**config.mk**
```make
export PLATFORM = asap7
export DESIGN_NAME = fsm_arbiter_n_flat
export DESIGN_NICKNAME = d
export VERILOG_FILES = /design/src/rtl/fsm_arbiter_n_if.sv /design/src/rtl/fsm_arbiter_n.sv /design/src/flat_wrapper.sv
export SDC_FILE = /design/constraint.sdc
export NUM_CORES = 1
export LEC_CHECK = 0
export BUFFER_PORTS_ARGS = -buffer_cell BUFx2_ASAP7_75t_R
export CAP_MARGIN = 40
export CORE_MARGIN = 2.5
export CORE_UTILIZATION = 30
export CORNER = TC
export CTS_CLUSTER_SIZE = 8
export DETAILED_ROUTE_END_ITERATION = 12
export SLEW_MARGIN = 20
export SYNTH_ARGS = -nofsm -noshare
export SYNTH_HDL_FRONTEND = slang
export SYNTH_SLANG_ARGS = --single-unit
```
**constraint.sdc**
```tcl
# times in ps, capacitances in fF
create_clock -name clock -period 320 [get_ports clock]
set_input_delay 48 -clock clock [delete_from_list [all_inputs] [get_ports clock]]
set_output_delay 48 -clock clock [all_outputs]
set_load 10 [all_outputs]
```
**src/rtl/fsm_arbiter_n_if.sv**
```systemverilog
// fsm_arbiter_n_if: request/grant bundle between bus masters and the arbiter
interface fsm_arbiter_n_if #(
  parameter int N_REQ = 4,
  parameter int IDX_W = $clog2(N_REQ)
);
  logic             mode;
  logic [N_REQ-1:0] req;
  logic [N_REQ-1:0] gnt;
  logic             gnt_valid;
  logic [IDX_W-1:0] gnt_idx;
  logic             preempt;
  modport master (output mode, req, input gnt, gnt_valid, gnt_idx, preempt);
  modport slave  (input mode, req, output gnt, gnt_valid, gnt_idx, preempt);
endinterface

```
**src/rtl/fsm_arbiter_n.sv**
```systemverilog
// fsm_arbiter_n: N-way fixed-priority/round-robin grant FSM with optional hold-limit preemption
module fsm_arbiter_n #(
  parameter int N_REQ    = 4,
  parameter int HOLD_MAX = 0,
  parameter int IDX_W    = $clog2(N_REQ)
) (
  input logic             clock,
  input logic             reset,
  fsm_arbiter_n_if.slave  bus
);
  localparam int HW = $clog2(HOLD_MAX + 1) > 1 ? $clog2(HOLD_MAX + 1) : 1;
  typedef enum logic {IDLE, GRANT} state_t;
  state_t           state, state_n;
  logic [HW-1:0]    hold_cnt, cnt_n;
  logic [IDX_W-1:0] last_idx, last_n, win, idx_n;
  logic [N_REQ-1:0] gnt_n;
  logic             pre_n;
  int               k;
  always_comb begin
    win = '0;
    k = 0;
    for (int i = N_REQ - 1; i >= 0; i--) begin
      k = bus.mode ? (int'(last_idx) + 1 + i) % N_REQ : i;
      if (bus.req[k]) win = IDX_W'(k);
    end
  end
  always_comb begin
    state_n = state;
    cnt_n = hold_cnt;
    last_n = last_idx;
    gnt_n = '0;
    idx_n = '0;
    pre_n = 1'b0;
    if (state == IDLE) begin
      if (|bus.req) begin
        state_n = GRANT;
        gnt_n[win] = 1'b1;
        idx_n = win;
        last_n = win;
        cnt_n = '0;
      end
    end else if (!bus.req[last_idx]) begin
      state_n = IDLE;
    end else if (HOLD_MAX != 0 && hold_cnt == HW'(HOLD_MAX - 1)) begin
      state_n = IDLE;
      pre_n = 1'b1;
    end else begin
      gnt_n = bus.gnt;
      idx_n = bus.gnt_idx;
      cnt_n = HOLD_MAX != 0 ? hold_cnt + 1'b1 : hold_cnt;
    end
  end
  always_ff @(posedge clock) begin
    if (reset) begin
      state <= IDLE;
      hold_cnt <= '0;
      last_idx <= IDX_W'(N_REQ - 1);
      bus.gnt <= '0;
      bus.gnt_valid <= 1'b0;
      bus.gnt_idx <= '0;
      bus.preempt <= 1'b0;
    end else begin
      state <= state_n;
      hold_cnt <= cnt_n;
      last_idx <= last_n;
      bus.gnt <= gnt_n;
      bus.gnt_valid <= |gnt_n;
      bus.gnt_idx <= idx_n;
      bus.preempt <= pre_n;
    end
  end
endmodule

```
**src/flat_wrapper.sv**
```systemverilog
// flat-port wrapper written by rule: the top's interface ports become plain ports
module fsm_arbiter_n_flat 
#(
  parameter int N_REQ    = 4,
  parameter int HOLD_MAX = 0,
  parameter int IDX_W    = $clog2(N_REQ)
)
  (clock, reset, bus_mode, bus_req, bus_gnt, bus_gnt_valid, bus_gnt_idx, bus_preempt);
  fsm_arbiter_n_if #(.N_REQ(N_REQ), .IDX_W(IDX_W)) bus_i ();
  input logic clock;
  input logic reset;
  input wire logic [$bits(bus_i.mode)-1:0] bus_mode;
  input wire logic [$bits(bus_i.req)-1:0] bus_req;
  output wire logic [$bits(bus_i.gnt)-1:0] bus_gnt;
  output wire logic [$bits(bus_i.gnt_valid)-1:0] bus_gnt_valid;
  output wire logic [$bits(bus_i.gnt_idx)-1:0] bus_gnt_idx;
  output wire logic [$bits(bus_i.preempt)-1:0] bus_preempt;
  assign bus_i.mode = bus_mode;
  assign bus_i.req = bus_req;
  assign bus_gnt = bus_i.gnt;
  assign bus_gnt_valid = bus_i.gnt_valid;
  assign bus_gnt_idx = bus_i.gnt_idx;
  assign bus_preempt = bus_i.preempt;
  fsm_arbiter_n #(.N_REQ(N_REQ), .HOLD_MAX(HOLD_MAX), .IDX_W(IDX_W)) u_core (.clock(clock), .reset(reset), .bus(bus_i));
endmodule
```
**asap7_excerpts/config.mk**
```make
# From asap7/config.mk (excerpt)
# The design's config.mk overrides what is set with ?=.
export DONT_USE_CELLS          = *x1p*_ASAP7* *xp*_ASAP7*
export DONT_USE_CELLS          += SDF* ICG*
export IO_PLACER_H             ?= M4
export IO_PLACER_V             ?= M5
export PLACE_DENSITY ?= 0.60
export MIN_ROUTING_LAYER       ?= M2
export MIN_CLK_ROUTING_LAYER   ?= M4
export MAX_ROUTING_LAYER       ?= M7
```
**asap7_excerpts/tech.lef**
```lef
# From asap7/lef/asap7_tech_1x_201209.lef (excerpt)
LAYER M2
  TYPE ROUTING ;
  DIRECTION HORIZONTAL ;
  WIDTH 0.018 ;
  PITCH 0.045 0.036 ;
END M2
LAYER M3
  TYPE ROUTING ;
  DIRECTION VERTICAL ;
  PITCH 0.036 ;
  WIDTH 0.018 ;
END M3
LAYER M4
  TYPE ROUTING ;
  DIRECTION HORIZONTAL ;
  PITCH 0.048 ;
  WIDTH 0.024 ;
END M4
LAYER M5
  TYPE ROUTING ;
  DIRECTION VERTICAL ;
  PITCH 0.048 ;
  WIDTH 0.024 ;
END M5
LAYER M6
  TYPE ROUTING ;
  DIRECTION HORIZONTAL ;
  PITCH 0.064 ;
  WIDTH 0.032 ;
END M6
LAYER M7
  TYPE ROUTING ;
  DIRECTION VERTICAL ;
  PITCH 0.064 ;
  WIDTH 0.032 ;
  TYPE ROUTING ;
  DIRECTION VERTICAL ;
END M7
# From asap7/lef/asap7sc7p5t_28_R_1x_220121a.lef (excerpt)
SITE asap7sc7p5t
  CLASS CORE ;
  SIZE 0.054 BY 0.270 ;
END asap7sc7p5t
```
**asap7_excerpts/setRC.tcl**
```tcl
# From asap7/setRC.tcl (excerpt)
# kohm/um and fF/um, for estimates until the routed wires are extracted.
set_layer_rc -layer M2 -resistance 4.62311E-02 -capacitance 1.84542E-01
set_layer_rc -layer M3 -resistance 3.63251E-02 -capacitance 1.53955E-01
set_layer_rc -layer M4 -resistance 2.03083E-02 -capacitance 1.89434E-01
set_layer_rc -layer M5 -resistance 1.93005E-02 -capacitance 1.71593E-01
set_layer_rc -layer M6 -resistance 1.18619E-02 -capacitance 1.76146E-01
set_layer_rc -layer M7 -resistance 1.25311E-02 -capacitance 1.47030E-01
set_wire_rc -signal -resistance 3.23151E-02 -capacitance 1.73323E-01
set_wire_rc -clock -resistance 5.13971E-02 -capacitance 1.44549E-01
```
**asap7_excerpts/cells.lib**
```liberty
/* Parts of the Liberty data used for synthesis and timing (excerpt, values as in the source).
   Cells: for some kinds of gate, the type with the most total area after synthesis of run 1. Some
   cells of the worst setup path after synthesis of run 1 are included. Some of that path's arcs
   have their delay table, with only the index points near the path's slews and loads. Of an arc's
   conditions, only those that set its delay on the path are kept. Units and nominal conditions, the
   same in each file, are given once. Everything else is left out. */
/* asap7/lib/NLDM/asap7sc7p5t_AO_RVT_TT_nldm_211120.lib.gz */
library (asap7sc7p5t_AO_RVT_TT_nldm_211120) {
  delay_model : table_lookup;
  capacitive_load_unit (1,ff);
  leakage_power_unit : "1pW";
  time_unit : "1ps";
  voltage_unit : "1V";
  input_threshold_pct_fall : 50;
  input_threshold_pct_rise : 50;
  nom_temperature : 25;
  nom_voltage : 0.7;
  output_threshold_pct_fall : 50;
  output_threshold_pct_rise : 50;
  slew_lower_threshold_pct_fall : 10;
  slew_lower_threshold_pct_rise : 10;
  slew_upper_threshold_pct_fall : 90;
  slew_upper_threshold_pct_rise : 90;
  operating_conditions (PVT_0P7V_25C) {
    process : 1;
    temperature : 25;
    voltage : 0.7;
  }
  lu_table_template (delay_template_7x7_x1) {
    variable_1 : input_net_transition;
    variable_2 : total_output_net_capacitance;
  }
  cell (AO221x2_ASAP7_75t_R) {
    area : 0.16038;
    pin (Y) {
      direction : output;
      function : "(A1 * A2) + (B1 * B2) + (C)";
      timing () {
        related_pin : "A2";
        timing_sense : positive_unate;
        timing_type : combinational;
        when : "(A1 * B1 * !B2 * !C)";
        cell_fall (delay_template_7x7_x1) {
          index_1 ("10, 20, 40");
          index_2 ("1.44, 2.88, 5.76");
          values ( \
            "37.2838, 41.4479, 48.0524", \
            "39.5156, 43.6819, 50.3351", \
            "43.5144, 47.6608, 54.2837" \
          );
        }
      }
    }
    pin (A1) {
      direction : input;
      capacitance : 0.47135;
    }
    pin (A2) {
      direction : input;
      capacitance : 0.437134;
    }
    pin (B1) {
      direction : input;
      capacitance : 0.517559;
    }
    pin (B2) {
      direction : input;
      capacitance : 0.484716;
    }
    pin (C) {
      direction : input;
      capacitance : 0.481283;
    }
  }
  cell (AOI211x1_ASAP7_75t_R) {
    area : 0.17496;
    leakage_power () {
      value : 89.8689;
    }
    pin (Y) {
      direction : output;
      function : "(!A1 * !B * !C) + (!A2 * !B * !C)";
      timing () {
        related_pin : "A2";
        timing_sense : negative_unate;
        timing_type : combinational;
        cell_rise (delay_template_7x7_x1) {
          index_1 ("10, 20, 40");
          index_2 ("1.44, 2.88, 5.76");
          values ( \
            "18.7541, 27.1934, 43.895", \
            "20.8567, 29.3555, 46.1201", \
            "24.1677, 33.2664, 50.1145" \
          );
        }
      }
    }
    pin (A1) {
      direction : input;
      capacitance : 0.821352;
    }
    pin (A2) {
      direction : input;
      capacitance : 0.905058;
    }
    pin (B) {
      direction : input;
      capacitance : 0.880672;
    }
    pin (C) {
      direction : input;
      capacitance : 0.96419;
    }
  }
}
/* asap7/lib/NLDM/asap7sc7p5t_INVBUF_RVT_TT_nldm_220122.lib.gz */
library (asap7sc7p5t_INVBUF_RVT_TT_nldm_211120) {
  lu_table_template (delay_template_7x7_x1) {
    variable_1 : input_net_transition;
    variable_2 : total_output_net_capacitance;
  }
  cell (BUFx6f_ASAP7_75t_R) {
    area : 0.1458;
    pin (Y) {
      direction : output;
      function : "A";
      timing () {
        related_pin : "A";
        timing_sense : positive_unate;
        timing_type : combinational;
        cell_rise (delay_template_7x7_x1) {
          index_1 ("20, 40");
          index_2 ("5.76, 11.52");
          values ( \
            "22.1322, 26.3731", \
            "27.1907, 31.4782" \
          );
        }
      }
    }
    pin (A) {
      direction : input;
      capacitance : 1.20287;
    }
  }
  cell (INVx1_ASAP7_75t_R) {
    area : 0.04374;
    pin (Y) {
      direction : output;
      function : "!A";
      timing () {
        related_pin : "A";
        timing_sense : negative_unate;
        timing_type : combinational;
        cell_fall (delay_template_7x7_x1) {
          index_1 ("5, 10, 20, 40");
          index_2 ("2.88, 5.76");
          values ( \
            "13.0781, 22.4237", \
            "14.8368, 24.1492", \
            "18.4017, 27.697", \
            "24.5832, 35.049" \
          );
        }
      }
    }
    pin (A) {
      direction : input;
      capacitance : 0.619928;
    }
  }
}
/* asap7/lib/NLDM/asap7sc7p5t_OA_RVT_TT_nldm_211120.lib.gz */
library (asap7sc7p5t_OA_RVT_TT_nldm_211120) {
  lu_table_template (delay_template_7x7_x1) {
    variable_1 : input_net_transition;
    variable_2 : total_output_net_capacitance;
  }
  cell (OA21x2_ASAP7_75t_R) {
    area : 0.10206;
    leakage_power () {
      value : 177.822;
    }
    pin (Y) {
      direction : output;
      function : "(A1 * B) + (A2 * B)";
    }
    pin (A1) {
      direction : input;
      capacitance : 0.554684;
    }
    pin (A2) {
      direction : input;
      capacitance : 0.584891;
    }
    pin (B) {
      direction : input;
      capacitance : 0.572654;
    }
  }
  cell (OA31x2_ASAP7_75t_R) {
    area : 0.2187;
    pin (Y) {
      direction : output;
      function : "(A1 * B1) + (A2 * B1) + (A3 * B1)";
      timing () {
        related_pin : "A2";
        timing_sense : positive_unate;
        timing_type : combinational;
        cell_rise (delay_template_7x7_x1) {
          index_1 ("10, 20, 40");
          index_2 ("1.44, 2.88");
          values ( \
            "27.3955, 31.3509", \
            "30.4807, 34.4155", \
            "36.6358, 40.5622" \
          );
        }
      }
    }
    pin (A1) {
      direction : input;
      capacitance : 0.881756;
    }
    pin (A2) {
      direction : input;
      capacitance : 0.886317;
    }
    pin (A3) {
      direction : input;
      capacitance : 1.06364;
    }
    pin (B1) {
      direction : input;
      capacitance : 0.5018;
    }
  }
}
/* asap7/lib/NLDM/asap7sc7p5t_SEQ_RVT_TT_nldm_220123.lib */
library (asap7sc7p5t_SEQ_RVT_TT_nldm_220123) {
  lu_table_template (delay_template_7x7) {
    variable_1 : input_net_transition;
    variable_2 : total_output_net_capacitance;
  }
  cell (DFFHQNx1_ASAP7_75t_R) {
    area : 0.2916;
    leakage_power () {
      value : 229.737;
    }
    pin (QN) {
      direction : output;
      function : "IQN";
      timing () {
        related_pin : "CLK";
        timing_sense : non_unate;
        timing_type : rising_edge;
        cell_rise (delay_template_7x7) {
          index_1 ("5, 10");
          index_2 ("0.72, 1.44, 2.88");
          values ( \
            "46.8856, 51.7585, 59.6949", \
            "48.6113, 53.4897, 61.4278" \
          );
        }
      }
    }
    pin (CLK) {
      direction : input;
      capacitance : 0.474736;
    }
    pin (D) {
      direction : input;
      capacitance : 0.558822;
    }
    ff (IQN,IQNN) {
      clocked_on : "CLK";
      next_state : "!D";
    }
  }
}
```
## After elaboration in Yosys (flattened, before gate mapping)

Cells that the tools add are included.

| word-level totals | value |
|---|---|
| flip-flop bits (word level) | 10 |
| input port bits | 7 |
| output and inout port bits | 8 |
| word-level logic and storage cells | 63 |

| operators by class | value |
|---|---|
| add/sub/neg operators | 4 |
| $lt $le $gt $ge | 7 |
| eq/ne operators | 1 |
| multiplexer cells | 33 |
| bitwise logic cells | 5 |
| reductions and logical operators | 8 |

Operators with widths:

| kind | number |
|---|---|
| less-than comparator 32 x 4 -> 1 bit, second input constant | 4 |
| two-way mux 32 bit | 4 |
| two-way mux 2 bit | 7 |
| two-way mux 1 bit | 13 |
| two-way mux 4 bit | 3 |
| binary-select mux 1 bit (select 2 bit) | 5 |
| OR reduction 2 bit | 4 |
| OR reduction 4 bit | 2 |
| less-than comparator 2 x 3 -> 1 bit, second input constant | 2 |
| adder 2 x 1 -> 2 bit, second input constant | 2 |
| adder 2 bit, second input constant | 2 |
| AND 1 bit, first input constant | 4 |
| demux 1 bit (select 2 bit) | 1 |
| greater-or-equal comparator 2 x 1 -> 1 bit, second input constant | 1 |
| inequality test 2 bit, second input constant | 1 |
| AND reduction 2 bit | 1 |
| logical AND 1 bit | 1 |
| NOT 1 bit | 1 |

## Longest topological paths before layout

Gate-level depths: netlist of run 1.

| logic depth | value |
|---|---|
| depth in word-level cells | 19 |
| mapped depth | 7 |

## Worst setup path before layout of run 1

Ideal clock, no wire load.

| path | value |
|---|---|
| path kind | register to register |
| start point | register u_core.last_idx[0] |
| end point | register, netlist name u_core.bus.gnt_valid |
| setup time | 20.0 ps |
| arrival time | 258.7 ps |
| required time | 300.0 ps |
| slack | 41.3 ps |
| cell stages (with the launch flop) | 8 |
| period minus slack after synthesis | 278.7 ps |
| path through | DFFHQNx1 > BUFx6f > INVx1 > AO21x1 > AO221x2 > AOI211x1 > OA211x2 > OA31x2 |

| between the ends | value |
|---|---|
| cells in the longest elaborated chain, start to end | 17 |
| elaborated cells on any way between the ends | 35 |
| those cells by class | 4 x add/sub; 2 x order compare; 27 x mux; 2 x reduce/logical |

Ends and longest elaborated chain:

| element | line | RTL |
|---|---|---|
| start, declared | fsm_arbiter_n.sv:15 | `logic [IDX_W-1:0] last_idx, last_n, win, idx_n;` |
| start signal, assigned | fsm_arbiter_n.sv:57 | `last_idx <= IDX_W'(N_REQ - 1);` |
| start signal, assigned | fsm_arbiter_n.sv:65 | `last_idx <= last_n;` |
| adder 2 x 1 -> 2 bit | fsm_arbiter_n.sv:23 | `k = bus.mode ? (int'(last_idx) + 1 + i) % N_REQ : i;` |
| adder 2 bit | fsm_arbiter_n.sv:23 |  |
| two-way mux 32 bit | fsm_arbiter_n.sv:23 |  |
| binary-select mux 1 bit (select 2 bit) | fsm_arbiter_n.sv:24 | `if (bus.req[k]) win = IDX_W'(k);` |
| two-way mux 1 bit (not written as such) (2 in a row) | fsm_arbiter_n.sv:24 |  |
| two-way mux 2 bit (4 in a row) | fsm_arbiter_n.sv:24 |  |
| less-than comparator 2 x 3 -> 1 bit (not written as such) / greater-or-equal comparator 2 x 1 -> 1 bit (equally long branches) | fsm_arbiter_n.sv:37 | `gnt_n[win] = 1'b1;` |
| logical AND 1 bit (not written as such) | fsm_arbiter_n.sv:37 |  |
| two-way mux 1 bit (not written as such) | fsm_arbiter_n.sv:37 |  |
| demux 1 bit (select 2 bit) | fsm_arbiter_n.sv:37 |  |
| two-way mux 4 bit | fsm_arbiter_n.sv:35 | `if (\|bus.req) begin` |
| two-way mux 4 bit (*) | fsm_arbiter_n.sv:34 | `if (state == IDLE) begin` |
| OR reduction 4 bit (*) | fsm_arbiter_n.sv:67 | `bus.gnt_valid <= \|gnt_n;` |

Mark *: on every way between the ends. The rest lies on a longest branch, timed or not. The select of a mux whose other input is x is not followed.
A chain may end at the register's enable or synchronous reset.

## Final worst setup path of run 1

| path | value |
|---|---|
| start point | register u_core.last_idx[0] |
| end point | register, netlist name u_core.bus.gnt_valid |

| between the ends | value |
|---|---|
| cells in the longest elaborated chain, start to end | 17 |
| elaborated cells on any way between the ends | 35 |
| those cells by class | 4 x add/sub; 2 x order compare; 27 x mux; 2 x reduce/logical |

Ends and longest elaborated chain:

| element | line |
|---|---|
| adder 2 x 1 -> 2 bit | fsm_arbiter_n.sv:23 |
| adder 2 bit | fsm_arbiter_n.sv:23 |
| two-way mux 32 bit | fsm_arbiter_n.sv:23 |
| binary-select mux 1 bit (select 2 bit) | fsm_arbiter_n.sv:24 |
| two-way mux 1 bit (not written as such) (2 in a row) | fsm_arbiter_n.sv:24 |
| two-way mux 2 bit (4 in a row) | fsm_arbiter_n.sv:24 |
| less-than comparator 2 x 3 -> 1 bit (not written as such) / greater-or-equal comparator 2 x 1 -> 1 bit (equally long branches) | fsm_arbiter_n.sv:37 |
| logical AND 1 bit (not written as such) | fsm_arbiter_n.sv:37 |
| two-way mux 1 bit (not written as such) | fsm_arbiter_n.sv:37 |
| demux 1 bit (select 2 bit) | fsm_arbiter_n.sv:37 |
| two-way mux 4 bit | fsm_arbiter_n.sv:35 |
| two-way mux 4 bit (*) | fsm_arbiter_n.sv:34 |
| OR reduction 4 bit (*) | fsm_arbiter_n.sv:67 |

Marks and branches as above.

## Cells and area after synthesis of run 1, for the excerpt's cell types

Cells by type:

| library cell | number | total area (µm²) |
|---|---|---|
| DFFHQNx1 | 10 | 2.916 |
| OA21x2 | 9 | 0.919 |
| AOI211x1 | 5 | 0.875 |
| INVx1 | 14 | 0.612 |
| BUFx6f | 4 | 0.583 |
| AO221x2 | 2 | 0.321 |
| OA31x2 | 1 | 0.219 |
| types not in the excerpt (20) | 59 | 5.803 |
| all cells | 104 | 12.247 |

## Cell delays on the worst setup path before layout of run 1

Ideal clock, no wire load.

| launch | value |
|---|---|
| path kind | register to register |
| launch clock arrival | 0.0 ps |

Arcs:

| library cell | pins | edges | input slew (ps) | fanout | load (fF) | cell delay (ps) | output arrival (ps) |
|---|---|---|---|---|---|---|---|
| DFFHQNx1 | CLK to QN | rise to rise | 0.0 | 2 | 1.69 | 51.4 | 51.4 |
| BUFx6f | A to Y | rise to rise | 26.9 | 10 | 6.99 | 24.8 | 76.2 |
| INVx1 | A to Y | rise to fall | 14.9 | 6 | 3.64 | 19.1 | 95.2 |
| AO21x1 | A1 to Y | fall to fall | 27.0 | 3 | 1.84 | 30.9 | 126.1 |
| AO221x2 | A2 to Y | fall to fall | 17.3 | 1 | 0.91 | 37.4 | 163.5 |
| AOI211x1 | A2 to Y | fall to rise | 12.7 | 5 | 3.38 | 30.7 | 194.2 |
| OA211x2 | A2 to Y | rise to rise | 52.4 | 2 | 1.42 | 37.9 | 232.1 |
| OA31x2 | A2 to Y | rise to rise | 15.0 | 1 | 0.56 | 26.5 | 258.7 |

| end of the path | value |
|---|---|
| arrival time | 258.7 ps |
| required time | 300.0 ps |
| slack | 41.3 ps |

==> flow_metrics.py, run 1 <==
metrics = {
    "synth": {
        "synth.top_cell.area_share_pct": 23.81,
        "netlist_instances": 104,
        "synth.distinct_cells": 27,
        "synth-main-ff-cell": "DFFHQNx1",
        "synth_area_leader_cell": "DFFHQNx1",
        "postSynthAreaPerCell_sq_um": 0.1178,
        "synthArstFlopShare_pct": 0,
        "yosysMostFrequentCell": "INVx1",
        "synth_nets": 111,
        "ys_top_cells_by_count": "14 x INVx1, 10 x DFFHQNx1, 9 x AO21x1, 9 x OA21x2",
        "ys_seq_area_share_pct": 23.81,
        "yosys_register_bits": 10,
        "synth.area.top_cells": "DFFHQNx1 24%, OA21x2 7.5%, AOI211x1 7.1%",
        "syn_area_sq_um": 12.25,
        "ys_warn_count": 1,
    },
    "finish": {
        "final_cells": 161,
        "syn_to_final_growth_pct": 16.31,
        "regArea_sq_um": 2.916,
        "final_area_sq_um": 14.24,
        "n_antenna_cell": 0,
        "layout-drive-gt1-share_pct": 39.32,
        "final_nets": 125,
        "n_fill_cell": 193,
        "multiInputGateArea_sq_um": 7.844,
    },
    "cts": {
        "worstSkewPairLatency_ps": 41,
        "cts_resized": 0,
        "root_buffer": "BUFx2",
        "cts.clk_slew.worst_paths_ps": 23,
        "postCtsSetupBuffers": 0,
        "cts_tree": "built",
        "htreeDepth": 1,
        "cts_made_buffers": 3,
        "cts_hold_buf": 0,
        "cts.sinks": 10,
        "cts_buffer_depth": 2,
    },
    "worst_setup_path": {
        "arrival_ps": 344,
        "critPathMaxFanout": 8,
        "crit_required_ps": 356,
        "worst-setup-path-type": "reg -> reg",
        "cp-start-kind": "flip-flop",
        "end_kind": "flip-flop",
    },
    "detailed_routing": {
        "vias_per_cell": 5.770,
        "ant_nets": 0,
        "wirelength_um": 246,
        "initialDrtViolationCount": 43,
        "firstDrtPassIters": 2,
        "vias": 929,
        "avgRoutedWirePerCell_um": 1.528,
        "drc": 0,
    },
    "timing": {
        "finalSetupViolations": 0,
        "hold_slack_ps": 19.43,
        "fin_crit_ps": 307.6,
        "slew_violations": 0,
        "fmaxAchievable_ghz": 3.251,
        "rsz0062_at_grt": "false",
        "hold_viol_final": 0,
        "post-route-period-util_pct": 96.13,
        "slew_headroom_pct": 76.75,
        "tightest_slew_ps": 74.39,
        "skew_ps": 3.010,
        "finalSetupTns_ps": 0,
    },
    "die": {
        "rows": 22,
        "initial_core_util_pct": 32.63,
        "die_area_sq_um": 129.7,
        "die_h_um": 11.39,
        "die_w_um": 11.39,
        "pin_count": 15,
        "core_sq_um": 37.53,
    },
    "power": {
        "ir_drop_uv": 2212,
        "p_leak_nw": 11.08,
        "powerDensity_nw_per_um2": 10260,
    },
    "global_route": {
        "overflow": 0,
        "grt_pass1_vias": 845,
        "grt_max_degree": 12,
        "grt_pass1_wl_um": 393,
        "grt_use_total_pct": 2.385,
    },
    "place": {
        "place_area_sq_um": 13.91,
        "dp.cells": 157,
        "port_buffers": 13,
        "gp_congestion": 0.4685,
        "place_hpwl_um": 204.1,
    },
    "hold_path": {
        "hold_class": "in -> reg",
    },
    "job": {
        "drv_cap": 0,
    },
    "status": {
        "outcome": "finished clean",
    },
}
==> cell type report <==
type                    instances  area share [%]
tie cells                       1          0.3071
well taps                      44           9.007
flip-flops and latches         10           20.47
inverters                      14           4.299
repair buffers                 16           8.495
clock buffers                   4           2.354
multi-input cells              72           55.07
==> final timing paths <==
| check | slack (ps) | endpoint | cells after the start | start |
|---|---|---|---|---|
| min | 19 | u_core.bus.gnt[2]$_SDFF_PP0_ | 2 | reset |
| max | 12 | u_core.bus.gnt_valid$_SDFF_PP0_ | 7 | u_core.last_idx[0]$_SDFFE_PP1P_ |
| max reg2reg | 12 | u_core.bus.gnt_valid$_SDFF_PP0_ | 7 | u_core.last_idx[0]$_SDFFE_PP1P_ |
| min reg2reg | 77 | u_core.bus.gnt[2]$_SDFF_PP0_ | 3 | u_core.bus.gnt[2]$_SDFF_PP0_ |
==> routing by layer <==
layer,vias up,routed length [um],global-route usage [%]
M1,390,-,-
M2,471,104,5.210
M3,60,101,4.124
M4,8,31,1.683
M5,0,8,0.6809
M6,0,0,0
M7,-,0,0
==> critical path: stages (launching register included) <==
cell and delay [ps]:
DFFHQNx1 80, BUFx3 33, AND3x1 24, AO21x1 23, AO221x2 34, AOI211x1 35
OA211x2 48, OA31x2 25
==> layout by cell type (no fill, tap or decap) <==
| master | count |
|---|---|
| NOR2x1 | 6 |
| AOI21x1 | 1 |
| BUFx2 | 16 |
| AO221x1 | 1 |
| BUFx4f | 1 |
| AND2x2 | 8 |
| BUFx3 | 3 |
| TIELOx1 | 1 |
| OA211x2 | 4 |
| AOI211x1 | 5 |
| OR4x1 | 3 |
| NAND2x1 | 8 |
| AO22x1 | 2 |
| AND3x1 | 5 |
| OA31x2 | 1 |
| AND2x4 | 1 |
| AO221x2 | 2 |
| DFFHQNx1 | 10 |
| AO32x1 | 2 |
| AOI221x1 | 1 |
| OR3x1 | 1 |
| AOI22x1 | 1 |
| INVx1 | 14 |
| NOR3x1 | 1 |
| OA21x2 | 9 |
| AO21x1 | 9 |
| OR2x2 | 1 |
==> per-stage QoR <==
step | setup slack, ps | utilization [%] | total power [mW]
2_1_floorplan | 41.32 | - | 0.1109
3_3_place_gp | 16.77 | 37.06 | 0.1184
3_5_place_dp | 13.13 | 37.06 | 0.1184
4_1_cts | 13.69 | 37.96 | 0.1469
5_1_grt | 4.750 | 37.96 | 0.1514
6_report | 12.38 | 37.96 | 0.1461
==> logic make-up after synthesis <==
logic type             share of synthesized area, %
buffers and inverters                         11.79
AO/OA/AOI/OAI                                 38.33
other                                        0.3571
flip-flops                                    23.81
AND/OR/NAND/NOR                               25.71
==> report_power, final <==
part | switching (mW) | internal (mW)
Sequential | 0.00462 | 0.0445
Combinational | 0.0399 | 0.0276
Clock | 0.0141 | 0.0153
Total | 0.0587 | 0.0874
==> state kept, by name, summed over array words and instances (netlist names) <==
register / flops
u_core.last_idx: 2
u_core.bus.gnt_idx: 2
u_core.state: 1
u_core.bus.gnt_valid: 1
u_core.bus.gnt: 4
Note: power is estimated with default switching activity, not from simulation.
==> run 2: changes to the inputs <==
--- a/config.mk
+++ b/config.mk
@@ -5,6 +5,7 @@
 export SDC_FILE = /design/constraint.sdc
 export NUM_CORES = 1
 export LEC_CHECK = 0
+export ABC_AREA = 1
 export BUFFER_PORTS_ARGS = -buffer_cell BUFx2_ASAP7_75t_R
 export CAP_MARGIN = 40
 export CORE_MARGIN = 2.5
==> flow_metrics.py, run 2 <==
metrics = {
    "status": {
        "outcome": "finished clean",
    },
    "cts": {
        "postCtsSetupBuffers": 0,
        "cts_resized": 0,
        "cts.clk_slew.worst_paths_ps": 18,
        "cts_hold_buf": 0,
        "cts_buffer_depth": 2,
        "worstSkewPairLatency_ps": 39,
        "root_buffer": "BUFx2",
        "htreeDepth": 1,
        "cts_made_buffers": 3,
        "cts.sinks": 10,
        "cts_tree": "built",
    },
    "timing": {
        "rsz0062_at_grt": "false",
        "fin_crit_ps": 302.6,
        "finalSetupTns_ps": 0,
        "finalWorstSetupSlack_ps": 17.37,
        "post-route-period-util_pct": 94.57,
        "slew_violations": 0,
        "slew_headroom_pct": 80.93,
        "finalSetupViolations": 0,
        "hold_viol_final": 0,
        "skew_ps": 2.085,
        "tightest_slew_ps": 61.02,
        "fmaxAchievable_ghz": 3.304,
    },
    "die": {
        "initial_core_util_pct": 31.47,
        "rows": 23,
        "pin_count": 15,
        "die_area_sq_um": 130.9,
        "die_w_um": 11.44,
        "die_h_um": 11.44,
        "core_sq_um": 39.57,
    },
    "worst_setup_path": {
        "regToRegStartpoint": "u_core.last_idx[0]$_SDFFE_PP1P_",
        "end_kind": "flip-flop",
        "r2r_slack_ps": 17,
        "timing.rr.end": "u_core.bus.gnt_valid$_SDFF_PP0_",
        "arrival_ps": 329,
        "critPathMaxFanout": 10,
        "worst-setup-path-type": "reg -> reg",
        "crit_required_ps": 346,
        "cp-start-kind": "flip-flop",
        "rr_worst_depth": 12,
    },
    "finish": {
        "n_fill_cell": 198,
        "top_register": "u_core.bus.gnt",
        "mostFrequentLayoutCells": "23 x NAND2x1, 18 x INVx1, 16 x BUFx2",
        "layout-drive-gt1-share_pct": 33.06,
        "layout_commonest_cell": "NAND2x1",
        "syn_to_final_growth_pct": 18.50,
        "top_regs": "u_core.bus.gnt: 4 flops, u_core.bus.gnt_idx: 2 flops, u_core.last_idx: 2 flops",
        "n_antenna_cell": 0,
        "utilization_pct": 37.29,
        "final_nets": 133,
        "largest_reg_flops": 4,
        "final_area_sq_um": 14.76,
    },
    "place": {
        "place_area_sq_um": 14.54,
        "place_ws_ps": 13.26,
        "port_buffers": 13,
        "gp_congestion": 0.4841,
        "place_hpwl_um": 191.8,
    },
    "synth": {
        "synth_nets": 117,
        "syn_area_sq_um": 12.45,
        "ys_top_cells_by_count": "23 x NAND2x1, 18 x INVx1, 10 x DFFHQNx1, 10 x OAI21x1, 8 x OA21x2",
        "yosysMostFrequentCell": "NAND2x1",
        "synth.top_cell.area_share_pct": 23.42,
        "postSynthAreaPerCell_sq_um": 0.1132,
        "ys_warn_count": 1,
        "ys_seq_area_share_pct": 23.42,
        "synth-main-ff-cell": "DFFHQNx1",
        "netlist_instances": 110,
        "synth.area.top_cells": "DFFHQNx1 23%, NAND2x1 16%, OAI21x1 9.4%",
        "synthArstFlopShare_pct": 0,
        "yosys_register_bits": 10,
        "synth.distinct_cells": 21,
        "synth_area_leader_cell": "DFFHQNx1",
    },
    "hold_path": {
        "min_path_cells": 2,
        "whs_endpoint": "u_core.bus.gnt_idx[1]$_SDFFE_PP0P_",
        "hold_class": "in -> reg",
        "min_from": "reset",
    },
    "detailed_routing": {
        "initialDrtViolationCount": 12,
        "ant_nets": 0,
        "avgRoutedWirePerCell_um": 1.300,
        "drc": 0,
        "firstDrtPassIters": 2,
        "vias_per_cell": 4.994,
        "vias": 849,
        "wirelength_um": 221,
    },
    "power": {
        "ir_drop_uv": 2506,
        "powerDensity_nw_per_um2": 10790,
        "p_leak_nw": 11.26,
        "finalPower_uw": 159.2,
    },
    "global_route": {
        "grt_max_degree": 11,
        "grt_use_total_pct": 2.180,
        "grt_pass1_wl_um": 374,
        "overflow": 0,
        "grt_pass1_vias": 842,
    },
    "job": {
        "drv_cap": 0,
    },
}
==> run 2: cell families (layout without fill, tap and decap cells) <==
logic type,count (synthesis),in the layout,share of synthesized area (%)
and+or+nand+nor,45,45,37.94
AOI/OAI and AO/OA,29,29,26.00
buffers and inverters,24,38,10.89
DFF,10,10,23.42
other,1,1,0.3513
xor gates and xnor gates,1,1,1.405
==> run 2: metrics by stage <==
step	cells	hold WS, ps
after global placement	167	66.52
after detailed placement	167	66.42
after global routing	170	21.20
after floorplan	110	42.71
after CTS	170	22.07
final	170	22.25
==> run 2: metal layers <==
layer	global-route usage, %	vias up	wire length, um
M1	-	368	-
M2	4.728	435	94
M3	3.706	36	93
M4	1.644	10	29
M5	0.6408	0	3
M6	0	0	0
M7	0	-	0
==> run 2: worst max path at each step <==
stage                                          from                               to  slack, ps  depth (start not counted)
floorplan           u_core.last_idx[0]$_SDFFE_PP1P_  u_core.bus.gnt_valid$_SDFF_PP0_         29                         11
global placement                           bus_mode  u_core.bus.gnt_valid$_SDFF_PP0_         17                         12
detailed placement                         bus_mode  u_core.bus.gnt_valid$_SDFF_PP0_         13                         12
CTS                 u_core.last_idx[0]$_SDFFE_PP1P_  u_core.bus.gnt_valid$_SDFF_PP0_         17                         12
global route        u_core.last_idx[0]$_SDFFE_PP1P_  u_core.bus.gnt_valid$_SDFF_PP0_          2                         12
finish              u_core.last_idx[0]$_SDFFE_PP1P_  u_core.bus.gnt_valid$_SDFF_PP0_         17                         12
==> run 2: worst max-delay path: stages (launching register included) <==
cell,delay (ps)
DFFHQNx1,57
BUFx6f,30
NAND2x2,22
NAND2x1,13
NAND2x1,21
NAND2x1,21
NAND2x2,18
INVx1,12
AOI21x1,18
OAI21x1,21
OAI21x1,21
OAI21x1,16
NAND2x2,13
==> run 2: area by class of cell <==
class,instances,area (sq um),area share (%)
repair buffers,15,1.181,8.004
inverters,20,0.9185,6.225
well taps,46,1.341,9.091
tie cells,1,0.04374,0.2964
multi-input cells,75,8.136,55.14
clock buffers,3,0.2187,1.482
flip-flops and latches,10,2.916,19.76
==> run 2: where the power goes <==
group	internal [mW]	switching (mW)
registers	0.0465	0.00337
clock network	0.00964	0.0113
logic	0.0296	0.0587
total	0.0858	0.0734
==> run 3: changes to the inputs <==
--- a/config.mk
+++ b/config.mk
@@ -9,10 +9,11 @@
 export BUFFER_PORTS_ARGS = -buffer_cell BUFx2_ASAP7_75t_R
 export CAP_MARGIN = 40
 export CORE_MARGIN = 2.5
-export CORE_UTILIZATION = 30
+export CORE_UTILIZATION = 55
 export CORNER = TC
 export CTS_CLUSTER_SIZE = 8
 export DETAILED_ROUTE_END_ITERATION = 12
+export PLACE_DENSITY = 0.79
 export SLEW_MARGIN = 20
 export SYNTH_ARGS = -nofsm -noshare
 export SYNTH_HDL_FRONTEND = slang
==> flow_metrics.py, run 3 (synthesis gave the netlist of run 2 again) <==
metrics = {
    "cts": {
        "cts_resized": 0,
        "htreeDepth": 1,
        "cts_hold_buf": 0,
        "cts_buffer_depth": 2,
        "postCtsSetupBuffers": 0,
        "cts_made_buffers": 3,
        "worstSkewPairLatency_ps": 39,
        "cts.sinks": 10,
        "root_buffer": "BUFx2",
        "cts_tree": "built",
        "cts.clk_slew.worst_paths_ps": 18,
    },
    "die": {
        "pin_count": 15,
        "die_area_sq_um": 95.22,
        "initial_core_util_pct": 61.35,
        "die_w_um": 9.758,
        "core_sq_um": 20.30,
        "die_h_um": 9.758,
        "rows": 16,
    },
    "place": {
        "gp_congestion": 0.4766,
        "place_hpwl_um": 183.5,
        "port_buffers": 13,
    },
    "global_route": {
        "grt_pass1_vias": 839,
        "grt_pass1_wl_um": 360,
        "grt_use_total_pct": 2.825,
        "overflow": 0,
        "grt_max_degree": 12,
    },
    "power": {
        "combPwrFrac_pct": 55.5,
        "p_leak_nw": 11.26,
        "p_seq_share_pct": 31.2,
        "powerDensity_nw_per_um2": 11110,
        "ir_drop_uv": 3313,
        "finalPower_uw": 159.3,
        "p_sw_uw": 73.56,
        "clock_power_share_pct": 13.3,
        "netSwitchingFraction_pct": 46.17,
        "internal_power_uw": 85.76,
    },
    "finish": {
        "final_nets": 133,
        "multiInputGateArea_sq_um": 8.136,
        "mostFrequentLayoutCells": "23 x NAND2x1, 18 x INVx1, 16 x BUFx2",
        "layout-drive-gt1-share_pct": 33.06,
        "top_register": "u_core.bus.gnt",
        "top_regs": "u_core.bus.gnt: 4 flops, u_core.bus.gnt_idx: 2 flops, u_core.last_idx: 2 flops",
        "n_antenna_cell": 0,
        "syn_to_final_growth_pct": 15.23,
        "layout_commonest_cell": "NAND2x1",
        "largest_reg_flops": 4,
        "regArea_sq_um": 2.916,
        "n_fill_cell": 129,
    },
    "job": {
        "drv_cap": 0,
    },
    "worst_setup_path": {
        "critPathMaxFanout": 11,
        "crit_required_ps": 346,
        "worst-setup-path-type": "reg -> reg",
        "cp-start-kind": "flip-flop",
        "end_kind": "flip-flop",
        "crit_family": "simple AND/OR/NAND/NOR gates",
        "cp_cell_sequence": "BUFx6f > NAND2x2 > NAND2x1 > NAND2x1 > NAND2x1 > NAND2x2 > INVx1 > AOI21x1 > OAI21x1 > OAI21x1 > OAI21x1 > NAND2x2",
        "rr_worst_depth": 12,
        "cpPeakStageDelay_ps": 54,
        "path_depth": 12,
        "path_buf_inv": 2,
        "arrival_ps": 321,
        "cp_slowest_cell": "DFFHQNx1",
    },
    "detailed_routing": {
        "drc": 0,
        "wl_m3_um": 96,
        "firstDrtPassIters": 4,
        "avgRoutedWirePerCell_um": 1.308,
        "highest_layer": "M5",
        "vias_per_cell": 5.346,
        "wirelength_um": 204,
        "vias": 834,
        "wirelength_m2_um": 83,
        "m4WireLength_um": 21,
        "initialDrtViolationCount": 38,
        "ant_nets": 0,
    },
    "timing": {
        "hold_viol_final": 0,
        "finalSetupViolations": 0,
        "fmaxAchievable_ghz": 3.390,
        "skew_ps": 2.172,
        "slew_headroom_pct": 81.42,
        "tightest_slew_ps": 59.45,
        "slew_violations": 0,
        "post-route-period-util_pct": 92.17,
        "fin_crit_ps": 294.9,
        "rsz0062_at_grt": "false",
        "finalSetupTns_ps": 0,
    },
    "status": {
        "outcome": "finished clean",
    },
    "hold_path": {
        "min_path_cells": 2,
        "hold_class": "in -> reg",
    },
}
run 3: cell counts in the layout (fill, tap and decap cells not counted):
No cell type changed its count.
run 3: final cells by class:
type	count	share of cell area [%]
well taps	32	6.504
multi-input cells	75	56.71
tie cells	1	0.3049
repair buffers	15	8.232
clock buffers	3	1.524
inverters	20	6.402
flip-flops and latches	10	20.33
run 3: per-stage QoR:
| stage | cell area (sq um) | util (%) | instances | worst slack [ps] | hold WS (ps) |
|---|---|---|---|---|---|
| after CTS | 14.35 | 70.69 | 156 | 25.84 | 23.14 |
| final | 14.35 | 70.69 | 156 | 25.06 | 24.42 |
| after global placement | 14.13 | 69.61 | 153 | 20.02 | 67.24 |
| after global routing | 14.35 | 70.69 | 156 | 12.53 | 22.18 |
| after detailed placement | 14.13 | 69.61 | 153 | 18.40 | 67.42 |
| after floorplan | 12.45 | - | 110 | 28.73 | 42.71 |
run 3: worst paths after layout:
check,startpoint,endpoint,slack [ps]
max,u_core.last_idx[0]$_SDFFE_PP1P_,u_core.bus.gnt_valid$_SDFF_PP0_,25
max reg2reg,u_core.last_idx[0]$_SDFFE_PP1P_,u_core.bus.gnt_valid$_SDFF_PP0_,25
min,reset,u_core.bus.gnt_idx[1]$_SDFFE_PP0P_,24
min reg2reg,u_core.bus.gnt_idx[0]$_SDFFE_PP0P_,u_core.bus.gnt_idx[0]$_SDFFE_PP0P_,71
run 3: layer usage:
| metal | vias up | GRT usage [%] |
|---|---|---|
| M7 | - | 0 |
| M6 | 0 | 0 |
| M5 | 0 | 0.4632 |
| M4 | 9 | 2.125 |
| M3 | 33 | 5.390 |
| M2 | 424 | 5.746 |
| M1 | 368 | - |
run 3: power groups by stage:
stage	Sequential [mW]	Combinational [mW]	Clock, mW
5_1_grt	0.0499	0.0928	0.0235
2_1_floorplan	0.0512	0.0774	0
6_report	0.0498	0.0884	0.0211
3_5_place_dp	0.0511	0.0891	0
4_1_cts	0.0498	0.0893	0.0214
3_3_place_gp	0.0510	0.0885	0
